$ cat src/rtl/systolic_ctrl.sv
// -----------------------------------------------------------------------------
// systolic_ctrl
//
// Sequencer for an N x N systolic matrix-multiply array. One accepted start
// runs a single pass:
//   IDLE -> CLEAR (1) -> FEED (K+N-1) -> DRAIN (N+2) -> RESULT (N) -> DONE (1)
// During FEED the A/B operand buffers are read at addresses 0..K-1. lane_en
// applies the diagonal input skew so that lane i sees valid operands i cycles
// after lane 0. DRAIN waits for the last partial sums to leave the array.
// RESULT strobes one result row per cycle.
//
// Handshake: start is a level that is sampled only in IDLE. A start with
// k_len=0 is rejected with a one-cycle err pulse. A start seen in any other
// state is ignored. abort is sampled every cycle. In any non-IDLE state it
// returns the FSM to IDLE on the next edge.
//
// Every output comes straight from a flop. The flops are loaded from the
// next-state values, so each output lines up with the state it describes.
//
// Ports:
//   clk        in   clock, rising edge
//   rst        in   synchronous active-high reset
//   start      in   request one matrix pass (sampled in IDLE)
//   k_len      in   inner dimension K, latched on accepted start (>64 -> 64)
//   abort      in   cancel the current pass
//   busy       out  high in every state except IDLE
//   done       out  one-cycle pulse at the end of a completed pass
//   err        out  one-cycle pulse when a start is rejected (k_len = 0)
//   arr_clr    out  reset for every processing element
//   a_rd_en    out  A operand buffer read strobe
//   b_rd_en    out  B operand buffer read strobe
//   a_rd_addr  out  A operand buffer read address
//   b_rd_addr  out  B operand buffer read address
//   lane_en    out  per-lane operand-valid mask (input skew)
//   res_valid  out  result row capture strobe
//   res_idx    out  index of the result row being captured
//   dbg_state  out  current FSM state encoding, for observation
// -----------------------------------------------------------------------------
module systolic_ctrl #(
    parameter int N      = 4,
    parameter int ADDR_W = 8,
    parameter int KLEN_W = 7
) (
    input  logic                 clk,
    input  logic                 rst,
    input  logic                 start,
    input  logic [KLEN_W-1:0]    k_len,
    input  logic                 abort,
    output logic                 busy,
    output logic                 done,
    output logic                 err,
    output logic                 arr_clr,
    output logic                 a_rd_en,
    output logic                 b_rd_en,
    output logic [ADDR_W-1:0]    a_rd_addr,
    output logic [ADDR_W-1:0]    b_rd_addr,
    output logic [N-1:0]         lane_en,
    output logic                 res_valid,
    output logic [$clog2(N)-1:0] res_idx,
    output logic [2:0]           dbg_state
);

    // The counter is one bit wider than k_len. K+N-2 therefore fits at
    // K=64, N=16, and the counter never wraps inside a pass.
    localparam int CW    = KLEN_W + 1;
    localparam int IDX_W = $clog2(N);
    localparam int K_MAX = 64;

    typedef enum logic [2:0] {
        IDLE   = 3'd0,
        CLEAR  = 3'd1,
        FEED   = 3'd2,
        DRAIN  = 3'd3,
        RESULT = 3'd4,
        DONE   = 3'd5
    } state_t;

    state_t state_q, state_d;

    logic [CW-1:0]     cnt_q, cnt_d;   // phase counter: feed t / drain / result row
    logic [CW-1:0]     k_q, k_d;       // latched, saturated inner dimension

    logic              busy_q, busy_d;
    logic              done_q, done_d;
    logic              err_q, err_d;
    logic              clr_q, clr_d;
    logic              rd_q, rd_d;
    logic [ADDR_W-1:0] addr_q, addr_d;
    logic [N-1:0]      lane_q, lane_d;
    logic              rv_q, rv_d;
    logic [IDX_W-1:0]  idx_q, idx_d;

    logic [CW-1:0]     k_in;
    logic [CW-1:0]     k_sat;
    logic [CW-1:0]     feed_last;
    logic              feed_d;

    assign k_in      = {1'b0, k_len};
    assign k_sat     = (k_in > CW'(K_MAX)) ? CW'(K_MAX) : k_in;
    assign feed_last = k_q + CW'(N - 2);

    // Next-state and counter logic.
    always_comb begin
        state_d = state_q;
        cnt_d   = cnt_q;
        k_d     = k_q;
        err_d   = 1'b0;
        clr_d   = 1'b0;

        case (state_q)
            IDLE: begin
                if (start) begin
                    if (k_len == '0) begin
                        err_d = 1'b1;
                    end else if (abort) begin
                        // The pass is cancelled before it begins. The array
                        // still gets a clear pulse so that it is left clean.
                        clr_d = 1'b1;
                    end else begin
                        k_d     = k_sat;
                        cnt_d   = '0;
                        state_d = CLEAR;
                    end
                end
            end
            CLEAR: begin
                cnt_d   = '0;
                state_d = FEED;
            end
            FEED: begin
                if (cnt_q == feed_last) begin
                    cnt_d   = '0;
                    state_d = DRAIN;
                end else begin
                    cnt_d = cnt_q + 1'b1;
                end
            end
            DRAIN: begin
                if (cnt_q == CW'(N + 1)) begin
                    cnt_d   = '0;
                    state_d = RESULT;
                end else begin
                    cnt_d = cnt_q + 1'b1;
                end
            end
            RESULT: begin
                if (cnt_q == CW'(N - 1)) begin
                    cnt_d   = '0;
                    state_d = DONE;
                end else begin
                    cnt_d = cnt_q + 1'b1;
                end
            end
            DONE: begin
                cnt_d   = '0;
                state_d = IDLE;
            end
            default: begin
                cnt_d   = '0;
                state_d = IDLE;
            end
        endcase

        // abort wins over every transition out of a busy state.
        if (state_q != IDLE && abort) begin
            cnt_d   = '0;
            state_d = IDLE;
        end
    end

    // Output values that match the state being entered.
    always_comb begin
        feed_d = (state_d == FEED);
        busy_d = (state_d != IDLE);
        done_d = (state_d == DONE);
        rd_d   = feed_d && (cnt_d < k_d);
        // The address holds its last value once the read window closes.
        addr_d = rd_d ? ADDR_W'(cnt_d) : addr_q;
        rv_d   = (state_d == RESULT);
        idx_d  = rv_d ? cnt_d[IDX_W-1:0] : '0;
        lane_d = '0;
        for (int i = 0; i < N; i++) begin
            lane_d[i] = feed_d && (cnt_d >= CW'(i)) && ((cnt_d - CW'(i)) < k_d);
        end
    end

    always_ff @(posedge clk) begin
        if (rst) begin
            state_q <= IDLE;
            cnt_q   <= '0;
            k_q     <= '0;
            busy_q  <= 1'b0;
            done_q  <= 1'b0;
            err_q   <= 1'b0;
            clr_q   <= 1'b1;   // hold the array in reset during rst
            rd_q    <= 1'b0;
            addr_q  <= '0;
            lane_q  <= '0;
            rv_q    <= 1'b0;
            idx_q   <= '0;
        end else begin
            state_q <= state_d;
            cnt_q   <= cnt_d;
            k_q     <= k_d;
            busy_q  <= busy_d;
            done_q  <= done_d;
            err_q   <= err_d;
            clr_q   <= clr_d || (state_d == CLEAR);
            rd_q    <= rd_d;
            addr_q  <= addr_d;
            lane_q  <= lane_d;
            rv_q    <= rv_d;
            idx_q   <= idx_d;
        end
    end

    assign busy      = busy_q;
    assign done      = done_q;
    assign err       = err_q;
    assign arr_clr   = clr_q;
    assign a_rd_en   = rd_q;
    assign b_rd_en   = rd_q;
    assign a_rd_addr = addr_q;
    assign b_rd_addr = addr_q;
    assign lane_en   = lane_q;
    assign res_valid = rv_q;
    assign res_idx   = idx_q;
    assign dbg_state = state_q;

endmodule

$ cat config.mk
export PLATFORM = ihp-sg13g2
export DESIGN_NAME = systolic_ctrl
export DESIGN_NICKNAME = d
export VERILOG_FILES = /design/src/rtl/systolic_ctrl.sv
export SDC_FILE = /design/constraint.sdc
export NUM_CORES = 1
export LEC_CHECK = 0
export ABC_AREA = 1
export BUFFER_PORTS_ARGS = -buffer_cell sg13g2_buf_2
export CORE_MARGIN = 20
export CORE_UTILIZATION = 50
export DETAILED_ROUTE_END_ITERATION = 10
export GPL_TIMING_DRIVEN = 0
export PLACE_DENSITY_LB_ADDON = 0.12
export SYNTH_ARGS = -nofsm -noshare
export SYNTH_HDL_FRONTEND = slang
export SYNTH_SLANG_ARGS = --single-unit
$ cat constraint.sdc
create_clock -name clk -period 5.7 [get_ports clk]
set_input_delay 0.855 -clock clk [delete_from_list [all_inputs] [get_ports clk]]
set_output_delay 0.855 -clock clk [all_outputs]
set_load 0.005 [all_outputs]
==> out/qor.yml, run 1 <==
status: "complete, no violations"
powerDensity_mw_per_mm2: 90.7
yosysMostFrequentCell: "nand2_1"
crit_type: "in2reg"
ys_seq_area_frac: 0.362
endpoint_kind: "flip-flop"
ant_nets: 0
routed-wl-metal3_um: 4030
drc_errors: 0
routed_wl_um: 10200
synth_top_area_cell: "dfrbpq_1"
hpwl_um: 8510
ios: 43
drv_cap: 0
clk_latency_ns: 0.23
num_tap_cells: 0
cts_tree: "built"
synth_top_area_share: 0.362
h-tree-depth: 3
root_buffer: "buf_4"
via_per_inst: 5.34
synthDistinctLibCells: 29
path_clk_slew_ns: 0.04
groute.usage.overall: 0.0722
worst_pin_slew_ns: 0.343
irDropWorstVdd_v: 0.00295
rsz0062_at_grt: "no"
nets: 520
synth_ff_type: "dfrbpq_1"
via_count: 2719
grt-ovfl-total: 0
drv_fanout: 0
synthTopCellsByCount: "nand2_1 (83), nor2_1 (55), inv_1 (40)"
report.final.slew_viol_count: 0
grt_pass1_wl_um: 16200
fin_setup_tns_ns: 0
fin_skew_ns: 0.00741
post-route-min-period_ns: 2.67
dr.pass1.iters: 4
postSynthCellCount: 414
wl_metal4_um: 375
num_antenna_cells: 0
die_w_um: 141
port_buffers: 42
antenna_found_initial: 0
maxSlewHeadroom: 0.863
cts_setup_buffers: 0
hold_path.class: "reg2reg"
cts.sinks: 38
leakagePower_nw: 268
period_share: 0.468
metal2_length_um: 5830
drtIter0Drc: 139
numCtsBuffers: 9
worstPathRequired_ns: 5.81
cp-start-kind: "input port"
cp_max_fo: 8
synth.avg_cell_area_sq_um: 12.4
rows: 26
area_growth_pct: 16.1
grt_max_degree: 9
crit_path_cell_trace: "buf_2 -> or4_1 -> nor2b_1 -> nor3_1 -> nor2_2 -> inv_1 -> o21ai_1 -> nand2_2 -> inv_1 -> nand3_1 -> nand2_1 -> nand2_1 -> nor2_1 -> nor2_1 -> nand2_1 -> nand2_1 -> nand2_1 -> nand2_1 -> nand2_1 -> nand2_1 -> a21oi_1"
fillers: 590
timing.critical_path.slowest_cell_delay_ns: 0.22
synthTopCellsByArea: "dfrbpq_1 (36%), nand2_1 (12%), nor2_1 (7.8%), nor2_2 (5.9%), nand2_2 (5.7%)"
die_y_um: 141
place_congestion: 0.478
wl_per_cell_um: 20.1
setup_viol: 0
cp_common_cell: "nand2_1"
fmax_mhz: 375
hold_viol: 0
ctsHoldBuffers: 0
slowest_stage: "or4_1"
cts_resized: 0
p_total_mw: 0.542
start_util: 0.517
drive_above_1_share: 0.234
core_area_sq_mm: 0.00995
die_area_sq_mm: 0.0200
ys_warn_count: 1
worstPathArrival_ns: 2.77
synth_area_sq_mm: 0.00515
grt_pass1_vias: 2636
yosys_register_bits: 38
cts_buffer_depth: 2
==> layer usage <==
| layer | up-vias | global-route usage | share of wire |
|---|---|---|---|
| Metal5 | - | 0 | 0 |
| Metal4 | 0 | 0.000237 | 0.037 |
| Metal3 | 65 | 0.102 | 0.39 |
| Metal2 | 1163 | 0.199 | 0.57 |
| Metal1 | 1491 | - | - |
==> final timing paths <==
kind / from / endpoint / slack [ns] / cells after the start
worst max-delay path: k_len[4] / lane_en[3] / 3.03 / 21
worst min-delay path: a_rd_addr[6] / a_rd_addr[6] / 0.32 / 2
worst max register to register: k_q[1] / a_rd_addr[3] / 3.54 / 23
worst min register to register: a_rd_addr[6] / a_rd_addr[6] / 0.32 / 2
==> sequential cells by signal, indices dropped and copies added (netlist names), 2 cells and up <==
| signal | flops |
|---|---|
| a_rd_addr | 8 |
| cnt_q | 8 |
| dbg_state | 3 |
| k_q | 8 |
| lane_en | 4 |
| res_idx | 2 |
==> worst max-delay path, delay by kind of cell <==
| family | cells | cell delay (ns) |
|---|---|---|
| simple gates | 16 | 1.45 |
| buf+inv | 3 | 0.35 |
| compound gates | 2 | 0.12 |
==> final cells by class <==
type | count | area [sq um] | share of cell area
multi-input combinational | 314 | 2890 | 0.484
timing repair buffer | 47 | 417 | 0.0699
clock buffer | 9 | 131 | 0.0219
buffer | 14 | 111 | 0.0185
tie | 38 | 276 | 0.0462
inverter | 47 | 276 | 0.0462
clock inverter | 2 | 10.9 | 0.00182
sequential | 38 | 1860 | 0.312
==> power breakdown <==
part / switching [mW] / internal (mW)
logic: 0.0328 / 0.0181
clock network: 0.0633 / 0.0589
registers: 0.00249 / 0.366
total: 0.0985 / 0.443
==> through the flow <==
step / worst slack, ns / std cells / hold WS, ns / utilization / instance area (sq um)
2_1_floorplan: 3.33 / 451 / 0.301 / - / 5410
3_3_place_gp: 2.86 / 493 / 0.308 / 0.582 / 5800
3_5_place_dp: 2.78 / 498 / 0.311 / 0.586 / 5830
4_1_cts: 3.02 / 509 / 0.326 / 0.600 / 5970
5_1_grt: 2.80 / 509 / 0.340 / 0.600 / 5970
6_report: 3.03 / 509 / 0.322 / 0.600 / 5970
==> cell usage in the layout, fill, tap and decap left out, types with 4 or more instances in the layout <==
cell / n
nor2_2: 28
a22oi_1: 12
nand3b_1: 4
xnor2_1: 16
nand2_1: 83
a21oi_1: 20
buf_2: 43
nand2_2: 27
inv_1: 42
nand3_1: 25
inv_2: 5
nor2b_1: 7
dfrbpq_1: 38
buf_1: 17
nor2_1: 55
o21ai_1: 10
tiehi: 38
nor3_1: 8
a21o_1: 5
buf_4: 10
==> cells by family (layout without fill, tap and decap cells) <==
kind of cell / after synthesis / in the layout / synth area share
compound gates: 50 / 50 / 0.0990
xor+xnor: 18 / 18 / 0.0508
buf+inv: 61 / 119 / 0.0751
other cells: 1 / 38 / 0.00141
flops: 38 / 38 / 0.362
simple gates: 246 / 246 / 0.412
(Power assumes the default switching activity.)
==> run 2: changes to the inputs <==
clock period = 2.3 ns   (was 5.7 ns; I/O delays follow)
==> run 2 against run 1 <==
  * Largest cell class unchanged
  * Die area stayed put
  * Design area is 2.2% higher
  * Non-clock buffer count is 13 higher
  * Power is 150% higher
  * Cell count is 2.6% higher
  * Routed wire length is 1.4% higher
  * Hold slack worse by 0.059 ns
==> out/qor.yml, run 2 (same netlist as run 1, synthesis figures left out) <==
layout_commonest_cell: "nand2_1"  # unchanged
worstPathRequired_ns: 2.41  # was 5.81 ns
die_y_um: 141  # unchanged
slowest_stage: "dfrbpq_2"  # was or4_1
rr_startpoint: "k_q[1]"  # unchanged
design_area_sq_mm: 0.00611  # was 0.00597 sq mm
rr_worst_depth: 23  # unchanged
path_clk_slew_ns: 0.05  # was 0.04 ns
seqCellArea_sq_mm: 0.00187  # was 0.00186 sq mm
numCtsBuffers: 9  # unchanged
drtIter0Drc: 125  # was 139
hpwl_um: 8510  # unchanged
multi_input_area_sq_mm: 0.00292  # was 0.00289 sq mm
wl_per_cell_um: 19.9  # was 20.1 um
pwr-share-clk: 0.225  # was 0.226
die_w_um: 141  # unchanged
port_buffers: 42  # unchanged
dr.pass1.iters: 4  # unchanged
status: "complete, no violations"  # unchanged
report.final.slew_viol_count: 0  # unchanged
timing.critical_path.slowest_cell_delay_ns: 0.23  # was 0.22 ns
r2r-end: "a_rd_addr[4]"  # was a_rd_addr[3]
rows: 26  # unchanged
rsz0062_at_grt: "yes"  # was no
setup_viol: 0  # unchanged
drv_fanout: 0  # unchanged
final_cells: 522  # was 509
antenna_found_initial: 0  # unchanged
cp-start-kind: "flip-flop"  # was input port
cts_buffer_depth: 2  # unchanged
via_count: 2761  # was 2719
final_cell_mix: "nand2_1 (82), nor2_1 (55), buf_2 (45)"  # was nand2_1 (83), nor2_1 (55), buf_2 (43)
h-tree-depth: 3  # unchanged
num_tap_cells: 0  # unchanged
grt_pass1_vias: 2636  # unchanged
routed_wl_um: 10400  # was 10200 um
post-route-min-period_ns: 2.11
cts_tree: "built"  # unchanged
leakagePower_nw: 260  # was 268 nW
hp-start: "rst"  # was a_rd_addr[6]
dp_slack_ns: -0.106  # was 2.78 ns
place_area_sq_mm: 0.00583  # unchanged
hold_viol: 0  # unchanged
num_antenna_cells: 0  # unchanged
fmax_mhz: 473
grt_pass1_wl_um: 16200  # unchanged
cp_common_cell: "nand2_2"  # was nand2_1
fin_skew_ns: 0.00759  # was 0.00741 ns
ant_nets: 0  # unchanged
period_share: 0.919
clk_latency_ns: 0.23  # about the same
drv_cap: 0  # unchanged
worstPathArrival_ns: 2.23  # was 2.77 ns
powerDensity_mw_per_mm2: 221  # was 90.7 mW/mm^2
fillers: 586  # was 590
finalHoldWorstSlack_ns: 0.263  # was 0.322 ns
ios: 43  # unchanged
endpoint_kind: "flip-flop"  # unchanged
p_total_mw: 1.35  # was 0.542 mW
dp_cells: 498  # unchanged
drive_above_1_share: 0.249  # was 0.234
nets: 533  # was 520
holdPathEnd: "dbg_state[1]"  # was a_rd_addr[6]
die_area_sq_mm: 0.0200  # unchanged
r2r_slack_ns: 0.19  # was 3.54 ns
seq_power_share: 0.678  # was 0.680
place_congestion: 0.478  # unchanged
core_area_sq_mm: 0.00995  # unchanged
via_per_inst: 5.29  # was 5.34
combPwrFrac: 0.097  # was 0.094
finalWorstSetupSlack_ns: 0.186  # was 3.03 ns
root_buffer: "buf_4"  # unchanged
cp_max_fo: 8  # unchanged
maxSlewHeadroom: 0.871  # was 0.863
holdPathStages: 2  # unchanged
worst_pin_slew_ns: 0.322  # was 0.343 ns
irDropWorstVdd_v: 0.00732  # was 0.00295 V
p_sw_mw: 0.245  # was 0.0985 mW
crit_path_cell_trace: "nand2_2 -> nor3_2 -> nand3_1 -> a21oi_2 -> nor2_2 -> nand2_2 -> nand2_2 -> nand2_2 -> nand3b_1 -> a21oi_2 -> inv_4 -> nor2_2 -> nor2_2 -> nand2_2 -> nand2_2 -> nand2_2 -> nand2_2 -> nand2_2 -> nand2_2 -> nand2_2 -> inv_4 -> nor2_2 -> nor2_2"  # was buf_2 -> or4_1 -> nor2b_1 -> nor3_1 -> nor2_2 -> inv_1 -> o21ai_1 -> nand2_2 -> inv_1 -> nand3_1 -> nand2_1 -> nand2_1 -> nor2_1 -> nor2_1 -> nand2_1 -> nand2_1 -> nand2_1 -> nand2_1 -> nand2_1 -> nand2_1 -> a21oi_1
hold_path.class: "in2reg"  # was reg2reg
grt-ovfl-total: 0  # unchanged
drc_errors: 0  # unchanged
swShare: 0.182  # about the same
area_growth_pct: 18.7  # was 16.1%
ctsHoldBuffers: 0  # unchanged
cts.sinks: 38  # unchanged
grt_max_degree: 9  # unchanged
groute.usage.overall: 0.0722  # unchanged
crit_type: "reg2reg"  # was in2reg
start_util: 0.517  # unchanged
p_int_mw: 1.10  # was 0.443 mW
## run 2: changes by cell type in the layout (fill, tap and decap cells not counted), moves of 2 or more
cell      change
a21oi_1       -2
a21oi_2       +2
buf_1        +11
buf_2         +2
dfrbpq_1      -3
dfrbpq_2      +3
inv_1         -2
inv_2         +2
## run 2: critical path, delay by kind of cell, from the launching register on
family	cells	cell delay, ns
AO/OA/AOI/OAI	2	0.29
AND/OR/NAND/NOR	19	1.30
flip-flops	1	0.23
buffers and inverters	2	0.16
## run 2: power groups by stage
| stage | Sequential (mW) | Clock (mW) | Combinational (mW) |
|---|---|---|---|
| 2_1_floorplan | 0.923 | 0 | 0.0854 |
| 5_1_grt | 0.913 | 0.337 | 0.147 |
| 6_report | 0.914 | 0.303 | 0.131 |
| 3_3_place_gp | 0.924 | 0 | 0.121 |
| 4_1_cts | 0.913 | 0.309 | 0.126 |
| 3_5_place_dp | 0.924 | 0 | 0.125 |
## run 2: how the worst max path moves through the flow
stage                 start           end  slack [ns]  cells after the start
2_1_floorplan      k_len[4]  a_rd_addr[1]        0.44                     21
3_3_place_gp       k_len[4]    lane_en[3]       -0.03                     21
3_5_place_dp       k_len[4]  a_rd_addr[2]       -0.11                     22
4_1_cts        dbg_state[0]  a_rd_addr[4]        0.12                     18
5_1_grt        dbg_state[0]  a_rd_addr[2]       -0.01                     20
6_report             k_q[1]  a_rd_addr[4]        0.19                     23
## run 2: area by class of cell
cell class,count,share of cell area
buffer,14,0.0181
timing repair buffer,60,0.0844
clock buffer,9,0.0214
tie,38,0.0452
inverter,47,0.0458
clock inverter,2,0.00178
sequential,38,0.306
multi-input combinational,314,0.478
## run 2: layer usage
metal | GRT usage | vias to the layer above | wire length [um]
Metal2 | 0.199 | 1176 | 5920
Metal3 | 0.102 | 65 | 4080
Metal5 | 0 | - | 0
Metal1 | - | 1520 | -
Metal4 | 0.000237 | 0 | 384
## run 2: repair_timing
item / CTS / global route
setup buffers: 0 / 13
endpoints found under the setup margin: 0 / 11
gates resized for setup: 0 / 11
## run 2: stage by stage
step	TNS (ns)	utilization
2_1_floorplan	0	-
3_3_place_gp	-0.0340	0.582
3_5_place_dp	-0.809	0.586
4_1_cts	0	0.600
5_1_grt	-0.0359	0.613
6_report	0	0.613
==> run 3: changes to the inputs <==
==> constraint.sdc (replaced) <==
create_clock -name clk -period 2.3 [get_ports clk]
set_input_delay 0.115 -clock clk [delete_from_list [all_inputs] [get_ports clk]]
set_output_delay 0.115 -clock clk [all_outputs]
set_load 0.005 [all_outputs]
==> run 3 against run 2 <==
  * Clock skew barely moved
  * Via count rose by 0.80%
  * Cell count rose by 1.3%
  * Sequential power barely moved
  * Register-to-register slack improved by 0.02 ns
  * Non-clock buffer count rose by 7
  * Critical path type unchanged
  * Combinational power barely moved
  * Flip-flop and latch count did not move
  * Hold slack got worse by 0.23 ns
==> out/qor.yml, run 3 (same netlist as run 1, synthesis figures left out) <==
irDropWorstVdd_v: 0.00732  # about the same
path_clk_slew_ns: 0.05  # about the same
grt_pass1_wl_um: 16200  # unchanged
clk_latency_ns: 0.23  # about the same
rows: 26  # unchanged
groute.usage.overall: 0.0722  # unchanged
status: "complete, no violations"  # unchanged
grt_max_degree: 9  # unchanged
powerDensity_mw_per_mm2: 219  # was 221 mW/mm^2
cp-start-kind: "flip-flop"  # unchanged
worstPathArrival_ns: 2.20  # was 2.23 ns
antenna_found_initial: 0  # unchanged
maxSlewHeadroom: 0.871  # about the same
leakagePower_nw: 258  # was 260 nW
worst_pin_slew_ns: 0.324  # was 0.322 ns
root_buffer: "buf_4"  # unchanged
dr.pass1.iters: 4  # unchanged
cp-startpoint: "k_q[1]"  # unchanged
post-route-min-period_ns: 2.09  # was 2.11 ns
metal2_length_um: 6000  # was 5920 um
ios: 43  # unchanged
rr_startpoint: "k_q[1]"  # unchanged
via_count: 2783  # was 2761
hold_viol: 0  # unchanged
port_buffers: 42  # unchanged
core_area_sq_mm: 0.00995  # unchanged
grt-ovfl-total: 0  # unchanged
crit_family: "simple AND/OR/NAND/NOR gates"  # unchanged
wl_metal4_um: 372  # was 384 um
holdPathStages: 2  # unchanged
nets: 540  # was 533
routed_wl_um: 10400  # about the same
layout_commonest_cell: "nand2_1"  # unchanged
cp_common_cell: "nand2_1"  # was nand2_2
die_y_um: 141  # unchanged
wl_per_cell_um: 19.8  # was 19.9 um
grt_pass1_vias: 2636  # unchanged
report.final.slew_viol_count: 0  # unchanged
start_util: 0.517  # unchanged
drv_cap: 0  # unchanged
design_area_sq_mm: 0.00615  # was 0.00611 sq mm
final_cells: 529  # was 522
place_area_sq_mm: 0.00583  # unchanged
cts_buffer_depth: 2  # unchanged
drive_above_1_share: 0.242  # was 0.249
endpoint_kind: "flip-flop"  # unchanged
cts_tree: "built"  # unchanged
slowest_stage: "dfrbpq_2"  # unchanged
routed-wl-metal3_um: 4070  # was 4080 um
rr_worst_depth: 22  # was 23
num_antenna_cells: 0  # unchanged
num_tap_cells: 0  # unchanged
h-tree-depth: 3  # unchanged
critPathBufInv: 1  # was 2
via_per_inst: 5.26  # was 5.29
cp_max_fo: 8  # unchanged
numCtsBuffers: 9  # unchanged
drtIter0Drc: 131  # was 125
drc_errors: 0  # unchanged
drv_fanout: 0  # unchanged
crit_type: "reg2reg"  # unchanged
die_area_sq_mm: 0.0200  # unchanged
die_w_um: 141  # unchanged
hpwl_um: 8510  # unchanged
fmax_mhz: 478  # was 473 MHz
fin_skew_ns: 0.00783  # was 0.00759 ns
r2r-end: "lane_en[3]"  # was a_rd_addr[4]
hold_path.class: "in2reg"  # unchanged
period_share: 0.909  # was 0.919
dp_cells: 498  # unchanged
area_growth_pct: 19.5  # was 18.7%
crit_path_cell_trace: "nand2_2 -> nor3_2 -> nand3_1 -> a21oi_2 -> nor2_2 -> nand2_2 -> nand2_2 -> nand3_1 -> nand2_2 -> inv_1 -> nand3_1 -> nand2_1 -> nand2_1 -> nor2_1 -> nor2_1 -> nand2_1 -> nand2_1 -> nand2_1 -> nand2_1 -> nand2_1 -> nand2_1 -> a21oi_1"  # was nand2_2 -> nor3_2 -> nand3_1 -> a21oi_2 -> nor2_2 -> nand2_2 -> nand2_2 -> nand2_2 -> nand3b_1 -> a21oi_2 -> inv_4 -> nor2_2 -> nor2_2 -> nand2_2 -> nand2_2 -> nand2_2 -> nand2_2 -> nand2_2 -> nand2_2 -> nand2_2 -> inv_4 -> nor2_2 -> nor2_2
place_congestion: 0.478  # unchanged
cts.sinks: 38  # unchanged
hp-start: "rst"  # unchanged
timing.critical_path.slowest_cell_delay_ns: 0.23  # about the same
ant_nets: 0  # unchanged
final_cell_mix: "nand2_1 (82), nor2_1 (55), buf_2 (45)"  # unchanged
holdPathEnd: "dbg_state[1]"  # unchanged
r2r_slack_ns: 0.21  # was 0.19 ns
worstPathRequired_ns: 2.41  # about the same
setup_viol: 0  # unchanged
final_util: 0.618  # was 0.613
fillers: 581  # was 586
run 3: changes by cell type in the layout (fill, tap and decap cells not counted), sizes merged:
cell and change:
buf +7
run 3: layer usage:
layer | track usage | part of all wire
Metal2 | 0.199 | 0.57
Metal3 | 0.102 | 0.39
Metal4 | 0.000237 | 0.036
Metal5 | 0 | 0
run 3: stage by stage:
stage          TNS [ns]  setup WS, ns  hold WS (ns)  power, mW
3_5_place_dp          0         0.124         0.262       1.05
4_1_cts               0         0.120        0.0249       1.35
5_1_grt        -0.00296      -0.00209        0.0209       1.40
3_3_place_gp          0         0.196         0.259       1.05
6_report              0         0.209        0.0342       1.35
2_1_floorplan         0         0.521         0.178       1.01
run 3: power breakdown:
part / internal (mW) / switching (mW)
combinational: 0.0480 / 0.0828
clock: 0.146 / 0.156
sequential: 0.908 / 0.00618
total: 1.10 / 0.245
run 3: layout make-up:
class / instances / area [sq um] / area share
multi-input combinational: 314 / 2910 / 0.473
sequential: 38 / 1870 / 0.304
timing repair buffer: 67 / 566 / 0.0921
inverter: 47 / 278 / 0.0451
tie: 38 / 276 / 0.0449
clock buffer: 9 / 131 / 0.0212
buffer: 14 / 111 / 0.0180
clock inverter: 2 / 10.9 / 0.00177
run 3: timing repair:
| item | in CTS | in global routing |
|---|---|---|
| hold buffers | 0 | 0 |
| resized for setup | 0 | 8 |
| setup endpoints to repair | 0 | 11 |
| setup buffers | 0 | 20 |
run 3: worst max path at each step:
stage / end / slack [ns] / cells after the start
CTS: a_rd_addr[4] / 0.12 / 18
floorplan: a_rd_addr[1] / 0.52 / 23
finish: lane_en[3] / 0.21 / 22
global placement: lane_en[3] / 0.20 / 21
global route: a_rd_addr[2] / -0.002 / 24
detailed placement: a_rd_addr[2] / 0.12 / 22
